**src/rtl/tl_ul_a_arbiter_2to1.sv**
```systemverilog
// tl_ul_a_arbiter_2to1
// Lets two TileLink-UL masters share one 32-bit TL-UL slave port.
//   - A channel: round-robin arbitration between the eligible masters. A beat
//     that is presented but stalled keeps its grant until it fires.
//   - The outbound source ID is {master_idx, master_source}. D responses are
//     routed back to a master by that tag bit, and the tag is stripped again.
//   - Each master may have at most MAX_OUT requests outstanding.
// Ports:
//   clock, reset_n         : clock (rising edge); asynchronous active-low reset
//   m0_a_* / m1_a_*        : master A request channels (valid/ready + payload)
//   m0_d_* / m1_d_*        : master D response channels (valid/ready + payload)
//   s_a_*                  : slave A channel (source is SRC_W+1 bits wide)
//   s_d_*                  : slave D channel (source is SRC_W+1 bits wide)
// The A and D paths are combinational; only arbitration state is registered.
module tl_ul_a_arbiter_2to1 #(
  parameter int SRC_W   = 3,
  parameter int SZ_W    = 2,
  parameter int MAX_OUT = 4
) (
  input  logic               clock,
  input  logic               reset_n,
  // master 0 A
  input  logic               m0_a_valid,
  output logic               m0_a_ready,
  input  logic [2:0]         m0_a_opcode,
  input  logic [2:0]         m0_a_param,
  input  logic [SZ_W-1:0]    m0_a_size,
  input  logic [SRC_W-1:0]   m0_a_source,
  input  logic [31:0]        m0_a_address,
  input  logic [3:0]         m0_a_mask,
  input  logic [31:0]        m0_a_data,
  input  logic               m0_a_corrupt,
  // master 1 A
  input  logic               m1_a_valid,
  output logic               m1_a_ready,
  input  logic [2:0]         m1_a_opcode,
  input  logic [2:0]         m1_a_param,
  input  logic [SZ_W-1:0]    m1_a_size,
  input  logic [SRC_W-1:0]   m1_a_source,
  input  logic [31:0]        m1_a_address,
  input  logic [3:0]         m1_a_mask,
  input  logic [31:0]        m1_a_data,
  input  logic               m1_a_corrupt,
  // master 0 D
  output logic               m0_d_valid,
  input  logic               m0_d_ready,
  output logic [2:0]         m0_d_opcode,
  output logic [1:0]         m0_d_param,
  output logic [SZ_W-1:0]    m0_d_size,
  output logic [SRC_W-1:0]   m0_d_source,
  output logic               m0_d_denied,
  output logic [31:0]        m0_d_data,
  output logic               m0_d_corrupt,
  // master 1 D
  output logic               m1_d_valid,
  input  logic               m1_d_ready,
  output logic [2:0]         m1_d_opcode,
  output logic [1:0]         m1_d_param,
  output logic [SZ_W-1:0]    m1_d_size,
  output logic [SRC_W-1:0]   m1_d_source,
  output logic               m1_d_denied,
  output logic [31:0]        m1_d_data,
  output logic               m1_d_corrupt,
  // slave A
  output logic               s_a_valid,
  input  logic               s_a_ready,
  output logic [2:0]         s_a_opcode,
  output logic [2:0]         s_a_param,
  output logic [SZ_W-1:0]    s_a_size,
  output logic [SRC_W:0]     s_a_source,
  output logic [31:0]        s_a_address,
  output logic [3:0]         s_a_mask,
  output logic [31:0]        s_a_data,
  output logic               s_a_corrupt,
  // slave D
  input  logic               s_d_valid,
  output logic               s_d_ready,
  input  logic [2:0]         s_d_opcode,
  input  logic [1:0]         s_d_param,
  input  logic [SZ_W-1:0]    s_d_size,
  input  logic [SRC_W:0]     s_d_source,
  input  logic               s_d_denied,
  input  logic [31:0]        s_d_data,
  input  logic               s_d_corrupt
);

  localparam int CNT_W = 4;
  localparam logic [CNT_W-1:0] MAX_CNT = CNT_W'(MAX_OUT);

  // Outstanding-count update. The increment is applied first, so an A fire
  // and a D fire on the same master in the same cycle cancel out. A D beat
  // with nothing outstanding leaves the count at zero.
  function automatic logic [CNT_W-1:0] cnt_next(input logic [CNT_W-1:0] cnt,
                                                input logic             inc,
                                                input logic             dec);
    logic [CNT_W-1:0] tmp;
    tmp = cnt + CNT_W'(inc);
    if (dec && (tmp != {CNT_W{1'b0}})) begin
      tmp = tmp - {{(CNT_W-1){1'b0}}, 1'b1};
    end else begin
      tmp = tmp;
    end
    return tmp;
  endfunction

  logic             rr_r;
  logic             lock_r;
  logic             lock_idx_r;
  logic [CNT_W-1:0] cnt0_r;
  logic [CNT_W-1:0] cnt1_r;

  logic elig0_s;
  logic elig1_s;
  logic grant_vld_s;
  logic grant_s;
  logic grant_elig_s;
  logic a_fire_s;
  logic d_idx_s;
  logic d_fire_s;

  // Grant selection: a held (stalled) beat wins, otherwise round-robin on a tie.
  always_comb begin
    elig0_s     = m0_a_valid && (cnt0_r < MAX_CNT);
    elig1_s     = m1_a_valid && (cnt1_r < MAX_CNT);
    grant_vld_s = 1'b0;
    grant_s     = 1'b0;
    if (lock_r) begin
      grant_vld_s = 1'b1;
      grant_s     = lock_idx_r;
    end else if (elig0_s && elig1_s) begin
      grant_vld_s = 1'b1;
      grant_s     = rr_r;
    end else if (elig0_s) begin
      grant_vld_s = 1'b1;
      grant_s     = 1'b0;
    end else if (elig1_s) begin
      grant_vld_s = 1'b1;
      grant_s     = 1'b1;
    end else begin
      grant_vld_s = 1'b0;
      grant_s     = 1'b0;
    end
    grant_elig_s = grant_s ? elig1_s : elig0_s;
  end

  // Handshakes are gated by reset_n so they drop as soon as reset asserts.
  assign s_a_valid  = reset_n && grant_vld_s && grant_elig_s;
  assign a_fire_s   = s_a_valid && s_a_ready;
  assign m0_a_ready = s_a_valid && s_a_ready && !grant_s;
  assign m1_a_ready = s_a_valid && s_a_ready && grant_s;

  // A payload mux. It follows the grant even when nothing is valid.
  always_comb begin
    if (grant_s) begin
      s_a_opcode  = m1_a_opcode;
      s_a_param   = m1_a_param;
      s_a_size    = m1_a_size;
      s_a_source  = {1'b1, m1_a_source};
      s_a_address = m1_a_address;
      s_a_mask    = m1_a_mask;
      s_a_data    = m1_a_data;
      s_a_corrupt = m1_a_corrupt;
    end else begin
      s_a_opcode  = m0_a_opcode;
      s_a_param   = m0_a_param;
      s_a_size    = m0_a_size;
      s_a_source  = {1'b0, m0_a_source};
      s_a_address = m0_a_address;
      s_a_mask    = m0_a_mask;
      s_a_data    = m0_a_data;
      s_a_corrupt = m0_a_corrupt;
    end
  end

  // D routing: the top source bit selects the master; the payload goes to both.
  assign d_idx_s    = s_d_source[SRC_W];
  assign m0_d_valid = reset_n && s_d_valid && !d_idx_s;
  assign m1_d_valid = reset_n && s_d_valid && d_idx_s;
  assign s_d_ready  = reset_n && (d_idx_s ? m1_d_ready : m0_d_ready);
  assign d_fire_s   = s_d_valid && s_d_ready;

  assign m0_d_opcode  = s_d_opcode;
  assign m0_d_param   = s_d_param;
  assign m0_d_size    = s_d_size;
  assign m0_d_source  = s_d_source[SRC_W-1:0];
  assign m0_d_denied  = s_d_denied;
  assign m0_d_data    = s_d_data;
  assign m0_d_corrupt = s_d_corrupt;
  assign m1_d_opcode  = s_d_opcode;
  assign m1_d_param   = s_d_param;
  assign m1_d_size    = s_d_size;
  assign m1_d_source  = s_d_source[SRC_W-1:0];
  assign m1_d_denied  = s_d_denied;
  assign m1_d_data    = s_d_data;
  assign m1_d_corrupt = s_d_corrupt;

  // Arbitration state: round-robin pointer, stall lock and outstanding counters.
  always_ff @(posedge clock or negedge reset_n) begin
    if (!reset_n) begin
      rr_r       <= 1'b0;
      lock_r     <= 1'b0;
      lock_idx_r <= 1'b0;
      cnt0_r     <= {CNT_W{1'b0}};
      cnt1_r     <= {CNT_W{1'b0}};
    end else begin
      if (a_fire_s) begin
        rr_r   <= ~grant_s;
        lock_r <= 1'b0;
      end else if (s_a_valid) begin
        // Stalled beat: keep the grant until it is accepted.
        lock_r     <= 1'b1;
        lock_idx_r <= grant_s;
      end else begin
        // Nothing presented, so there is nothing to hold.
        lock_r <= 1'b0;
      end
      cnt0_r <= cnt_next(cnt0_r, a_fire_s && !grant_s, d_fire_s && !d_idx_s);
      cnt1_r <= cnt_next(cnt1_r, a_fire_s && grant_s, d_fire_s && d_idx_s);
    end
  end

endmodule

```
**config.mk**
```make
export PLATFORM = asap7
export DESIGN_NAME = tl_ul_a_arbiter_2to1
export DESIGN_NICKNAME = d
export VERILOG_FILES = /design/src/rtl/tl_ul_a_arbiter_2to1.sv
export SDC_FILE = /design/constraint.sdc
export NUM_CORES = 1
export LEC_CHECK = 0
export BUFFER_PORTS_ARGS = -buffer_cell BUFx2_ASAP7_75t_R
export CAP_MARGIN = 5
export CELL_PAD_IN_SITES_DETAIL_PLACEMENT = 1
export CELL_PAD_IN_SITES_GLOBAL_PLACEMENT = 1
export CORE_ASPECT_RATIO = 0.8
export CORE_MARGIN = 1.2
export CORE_UTILIZATION = 20
export CORNER = TC
export CTS_CLUSTER_SIZE = 28
export DETAILED_ROUTE_END_ITERATION = 10
export PLACE_DENSITY_LB_ADDON = 0.1
export SLEW_MARGIN = 40
export SYNTH_ARGS = -nofsm -noshare
export SYNTH_HDL_FRONTEND = slang
export SYNTH_SLANG_ARGS = --single-unit
```
**constraint.sdc**
```tcl
# times in ps, capacitances in fF
create_clock -name clock -period 310 [get_ports clock]
set_clock_uncertainty 15 [all_clocks]
set_input_delay 0 -clock clock [delete_from_list [all_inputs] [get_ports clock]]
set_output_delay 0 -clock clock [all_outputs]
set_load 0.5 [all_outputs]
```
==> flow_metrics.tcl, run 1 <==
set metrics [dict create \
    setup_viol 9 \
    fillCellCount 1164 \
    wl_mm 1.93 \
    numCtsBuffers 3 \
    synthToLayoutAreaGrowth_pct 73.7 \
    power_uw 888 \
    start_util 0.205 \
    clkTransAtPathRegs_ps 15 \
    first_pass_iters 4 \
    final_cell_area_um2 61.0 \
    yosys_most_used_dff "DFFASRHQNx1" \
    yosys-top-cells-area "AO21x1 22%, AND2x2 21%, BUFx2 19%" \
    slowest_stage "DFFASRHQNx1" \
    clock_path_buffers 2 \
    fin_crit_sh 1.02 \
    grt_start_max_net_pins 25 \
    leakage_nw 57.8 \
    use_m3 0.141 \
    hold_ws_ps -0.242 \
    synth_common_cells "90 x BUFx2, 89 x AO21x1, 86 x AND2x2" \
    coreArea_um2 171 \
    worst_path_most_repeated_cell "BUFx12f" \
    clkLatencyLatePin_ps 48 \
    finalNetCount 835 \
    cts_tree "done" \
    synth_top_area_cell "AO21x1" \
    slew_headroom 0.787 \
    port_buffers 255 \
    ant_nets 0 \
    die-area_um2 245 \
    syn_area_um2 35.1 \
    status "complete, but fails checks" \
    hold_class "in -> out" \
    cpPeakStageDelay_ps 65 \
    grt.overflow.total 0 \
    clock_sinks 11 \
    synth_cell_type_count 31 \
    cp_top_family "buffers and inverters" \
    synth_seq_cells 11 \
    instances_no_fill 707 \
    io_pins 388 \
    wl_m4_um 325 \
    violations "hold timing, setup timing" \
    die_h_um 14.3 \
    async_flop_share 1.00 \
    synth_cells 372 \
    die_width_um 17.2 \
    synth_top_area_share 0.222 \
    drt_iter0_drc 45 \
    period_needed_ps 315 \
    crit_path_max_fanout 6 \
    diodes 0 \
    vias 4507 \
    viasPerCell 6.37 \
    required_ps 295 \
    grtUsagem2 0.162 \
    drv_cap 0 \
    rsz0062_at_grt "yes" \
    endpoint_kind "output port" \
    timing.final.ws_setup_ps -5.29 \
    yosysSeqAreaShare 0.119 \
    hold_viol 22 \
    dp.cells 625 \
    place_hpwl_mm 1.43 \
    grt_busiest_layer "M2" \
    grt_usage 0.0876 \
    placed_area_um2 49.5 \
    path_class "reg -> out" \
    critPathBufInv 4 \
    m4_usage 0.0740 \
    timing.fmax_ghz 3.17 \
    wl_m2_um 661 \
    worst_pin_slew_ps 68.2 \
    cp_data_arrival_time_ps 300 \
    startpoint_type "register" \
    std_cell_rows 43 \
    grt_pass1_wl_mm 2.69 \
    gp_congestion 0.582 \
    drive_gt1_frac 0.728 \
    syn_area_per_cell_um2 0.0945 \
    worstPathCellList "OR2x2 -> OA31x2 -> BUFx6f -> BUFx12f -> BUFx12f -> AND2x4 -> AO21x1 -> BUFx3" \
    grt_pass1_vias 4408 \
    m3_length_um 708 \
    routedWlPerCell_um 2.73 \
    yosysWarnings 1 \
    slew_viol_final 0 \
    ir_drop_mv 3.71 \
    synth.most_common_cell "BUFx2" \
    htree_levels 1 \
    p_per_area_nw_per_um2 14500 \
    drc 0 \
    root_buffer "BUFx4" \
]
-- power by group --
| part | total (mW) | internal [mW] | switching (mW) |
|---|---|---|---|
| Clock | 0.0351 | 0.0205 | 0.0146 |
| Combinational | 0.768 | 0.484 | 0.284 |
| Sequential | 0.0845 | 0.0626 | 0.0219 |
| Total | 0.888 | 0.567 | 0.320 |
-- kinds of logic after synthesis --
kind of cell           share of synthesized area
flip-flops                                 0.119
other                                    0.00124
AND/OR/NAND/NOR                            0.324
buffers and inverters                      0.261
AO/OA/AOI/OAI                              0.295
-- layer usage --
layer,share of wire,vias to the layer above
M3,0.37,469
M1,-,1631
M2,0.34,2152
M6,0.0031,2
M7,0,-
M5,0.12,6
M4,0.17,247
-- state kept, by name, indices dropped and copies added (netlist names) --
register and cells:
cnt0_r 4, cnt1_r 4, lock_idx_r 1, lock_r 1, rr_r 1
-- worst paths after layout --
path | slack (ps) | to | from | cells past startpoint
min in group asynchronous | 17 | cnt0_r[0]$_DFF_PN0_ | reset_n | 6
hold reg to reg | 66 | cnt0_r[3]$_DFF_PN0_ | cnt0_r[3]$_DFF_PN0_ | 2
max in group asynchronous | 218 | cnt1_r[3]$_DFF_PN0_ | reset_n | 7
hold / removal | -0.2 | m0_d_data[26] | s_d_data[26] | 1
setup / recovery | -5 | s_a_data[4] | lock_r$_DFF_PN0_ | 8
setup reg to reg | 22 | cnt1_r[1]$_DFF_PN0_ | cnt0_r[3]$_DFF_PN0_ | 8
-- metrics by stage --
stage / setup slack [ps] / TNS [ps] / util
after floorplan: 45.3 / 0 / -
after global placement: 32.4 / 0 / 0.289
after detailed placement: 30.4 / 0 / 0.289
after CTS: -2.25 / -53.5 / 0.336
after global routing: -13.0 / -704 / 0.357
final: -5.29 / -21.4 / 0.357
-- cell type report --
type | instances | area (um^2) | area share
clock buffer | 4 | 0.379 | 0.00621
inverter | 17 | 0.816 | 0.0134
multi-input combinational | 234 | 23.1 | 0.379
sequential | 11 | 4.17 | 0.0683
tap | 86 | 2.51 | 0.0411
tie | 11 | 0.481 | 0.00789
timing repair buffer | 344 | 29.5 | 0.484
-- layout by cell type (no fill, tap or decap), drive strengths merged --
| cell type | n |
|---|---|
| OAI21 | 5 |
| AO221 | 1 |
| AND4 | 7 |
| AND5 | 1 |
| NOR2 | 3 |
| OA211 | 3 |
| AOI211 | 1 |
| OA21 | 5 |
| INV | 17 |
| TIEHI | 11 |
| OR2 | 4 |
| OA33 | 1 |
| OR4 | 2 |
| OR3 | 3 |
| AND2 | 86 |
| NAND3 | 2 |
| AND3 | 9 |
| NAND2 | 7 |
| AO32 | 1 |
| AOI21 | 2 |
| BUF | 348 |
| DFFASRHQN | 11 |
| OA31 | 1 |
| AO21 | 90 |
-- timing repair --
| action | CTS | global route |
|---|---|---|
| endpoints found under the hold margin | 103 | 0 |
| hold buffers | 58 | 0 |
| gates cloned | 7 | 4 |
| resized for setup | 49 | 73 |
| setup endpoints to repair | 80 | 80 |
| setup buffers | 8 | 1 |
| pin swaps | 3 | 10 |
-- worst reg2reg max path, stage by stage (launching register included) --
cell	delay [ps]
DFFASRHQNx1	61
AND4x1	36
OA31x2	38
BUFx6f	23
BUFx12f	18
OR2x6	24
INVx2	11
OA211x2	32
AO21x2	26
(Power assumes the default switching activity.)
==> run 2: changes to the inputs <==
--- a/config.mk
+++ b/config.mk
@@ -13,6 +13,7 @@
 export CORE_MARGIN = 1.2
 export CORE_UTILIZATION = 20
 export CORNER = TC
+export CTS_BUF_LIST = BUFx4_ASAP7_75t_R BUFx8_ASAP7_75t_R BUFx16f_ASAP7_75t_R
 export CTS_CLUSTER_SIZE = 28
 export DETAILED_ROUTE_END_ITERATION = 10
 export PLACE_DENSITY_LB_ADDON = 0.1
==> run 2 against run 1 <==
The flow still finishes with violations (hold timing, setup timing). Fmax barely moved. Critical path depth unchanged. Cell count stayed put. Hold slack did not move. Sequential share of layout area barely moved. Worst setup slack barely moved. Power rose by 0.38%. Wire length unchanged. Clock-buffer cell count unchanged. Utilization grew 0.051 points. Non-clock buffer count did not move. First-iteration DRC count up 2.2%. Largest cell class unchanged.
==> flow_metrics.tcl, run 2 (synthesized netlist as in run 1, its figures left out) <==
set metrics [dict create \
    numCtsBuffers 3 \
    drc 0 \
    cp_top_family "buffers and inverters" \
    critPathBufInv 4 \
    crit_path_max_fanout 6 \
    rsz0062_at_grt "yes" \
    grt_pass1_vias 4408 \
    std_cell_rows 43 \
    cpPeakStageDelay_ps 65 \
    grt_pass1_wl_mm 2.69 \
    place_hpwl_mm 1.43 \
    worst_path_most_repeated_cell "BUFx12f" \
    whs_path_depth 1 \
    root_buffer "BUFx4" \
    hold_end "m0_d_data[26]" \
    worstHoldStart "s_d_data[26]" \
    layout_commonest_cell "BUFx2" \
    path_class "reg -> out" \
    final_core_utilization 0.357 \
    finalNetCount 835 \
    reg_top3 "cnt0_r (4), cnt1_r (4)" \
    net-switching-power_uw 320 \
    power.internal_uw 571 \
    p_per_area_nw_per_um2 14600 \
    grt_usage 0.0876 \
    final_cell_area_um2 61.1 \
    clock_path_buffers 2 \
    grt.overflow.total 0 \
    coreArea_um2 171 \
    htree_levels 1 \
    vias 4507 \
    endpoint_kind "output port" \
    die_width_um 17.2 \
    die-area_um2 245 \
    r2r_cells 8 \
    port_buffers 255 \
    slowest_stage "DFFASRHQNx1" \
    routedWlPerCell_um 2.73 \
    rr_startpoint "cnt0_r[3]$_DFF_PN0_" \
    clkTransAtPathRegs_ps 15 \
    post-place-ws_ps 30.4 \
    worstPathCellList "OR2x2 -> OA31x2 -> BUFx6f -> BUFx12f -> BUFx12f -> AND2x4 -> AO21x1 -> BUFx3" \
    drive_gt1_frac 0.728 \
    io_pins 388 \
    synthToLayoutAreaGrowth_pct 73.9 \
    hold_ws_ps -0.242 \
    cts_tree "done" \
    start_util 0.205 \
    violations "hold timing, setup timing" \
    die_h_um 14.3 \
    slew_headroom 0.787 \
    placed_area_um2 49.5 \
    setup_viol 9 \
    slew_viol_final 0 \
    timing.fmax_ghz 3.17 \
    leakage_nw 58.0 \
    clock_sinks 11 \
    grt_start_max_net_pins 25 \
    gp_congestion 0.582 \
    required_ps 295 \
    seq_power_share 0.095 \
    period_needed_ps 315 \
    rr_endpoint "cnt1_r[1]$_DFF_PN0_" \
    startpoint_type "register" \
    status "complete, but fails checks" \
    fin_crit_sh 1.02 \
    setup_tns_ps -21.5 \
    pwr-share-comb 0.863 \
    hold_viol 22 \
    cp_data_arrival_time_ps 300 \
    worst_pin_slew_ps 68.2 \
    diodes 0 \
    p_clk_frac 0.042 \
    r2r_slack_ps 22 \
    clkLatencyLatePin_ps 48 \
    timing.final.ws_setup_ps -5.30 \
    drv_cap 0 \
    wl_mm 1.93 \
    first_pass_iters 4 \
    ant_nets 0 \
    viasPerCell 6.37 \
    hold_class "in -> out" \
    ir_drop_mv 3.71 \
    netSwitchingFraction 0.360 \
    drt_iter0_drc 46 \
    layout_common_cells "263 x BUFx2, 89 x AO21x1, 61 x AND2x2" \
]
-- run 2: area by class of cell --
cell class                 count  area, um^2
fill                        1163         110
tap                           86        2.51
clock buffer                   4       0.408
multi-input combinational    234        23.2
tie                           11       0.481
inverter                      17       0.816
sequential                    11        4.17
timing repair buffer         344        29.5
-- run 2: layer usage --
layer | track usage | wire length (um) | up-vias
M2 | 0.162 | 658 | 2150
M6 | 0.00303 | 6 | 2
M4 | 0.0740 | 327 | 247
M7 | 0 | 0 | -
M5 | 0.0601 | 231 | 6
M3 | 0.141 | 708 | 471
M1 | - | - | 1631
-- run 2: worst reg2reg max path, stage by stage (launching register included) --
cell,delay [ps]
DFFASRHQNx1,61
AND4x1,36
OA31x2,38
BUFx6f,23
BUFx12f,18
OR2x6,24
INVx2,11
OA211x2,32
AO21x2,26
-- run 2: worst max-delay path by stage --
stage,end,startpoint,depth (start not counted),slack [ps]
after floorplan,cnt1_r[1]$_DFF_PN0_,cnt0_r[2]$_DFF_PN0_,6,45
after global placement,s_a_size[0],lock_idx_r$_DFFE_PN0P_,6,32
after detailed placement,s_a_size[1],lock_idx_r$_DFFE_PN0P_,6,30
after CTS,s_a_size[1],lock_r$_DFF_PN0_,7,-3
after global routing,s_a_data[13],cnt0_r[3]$_DFF_PN0_,8,-13
final,s_a_data[4],lock_r$_DFF_PN0_,8,-5
-- run 2: power groups by stage --
stage	clock network, mW	registers [mW]	logic (mW)
floorplan	0	0.0841	0.374
global placement	0	0.0871	0.550
detailed placement	0	0.0873	0.549
CTS	0.0384	0.0843	0.680
global route	0.0406	0.0860	0.804
finish	0.0376	0.0845	0.769
-- run 2: repair_timing --
action	CTS	global route
endpoints found under the hold margin	103	0
pin swaps	3	10
setup endpoints to repair	80	80
resized for setup	50	73
cloned	7	4
hold buffers	58	0
setup buffers	8	1
-- run 2: metrics by stage --
| stage | power, mW | cells |
|---|---|---|
| final | 0.891 | 707 |
| after global routing | 0.931 | 707 |
| after CTS | 0.803 | 702 |
| after detailed placement | 0.636 | 625 |
| after global placement | 0.637 | 625 |
| after floorplan | 0.458 | 382 |
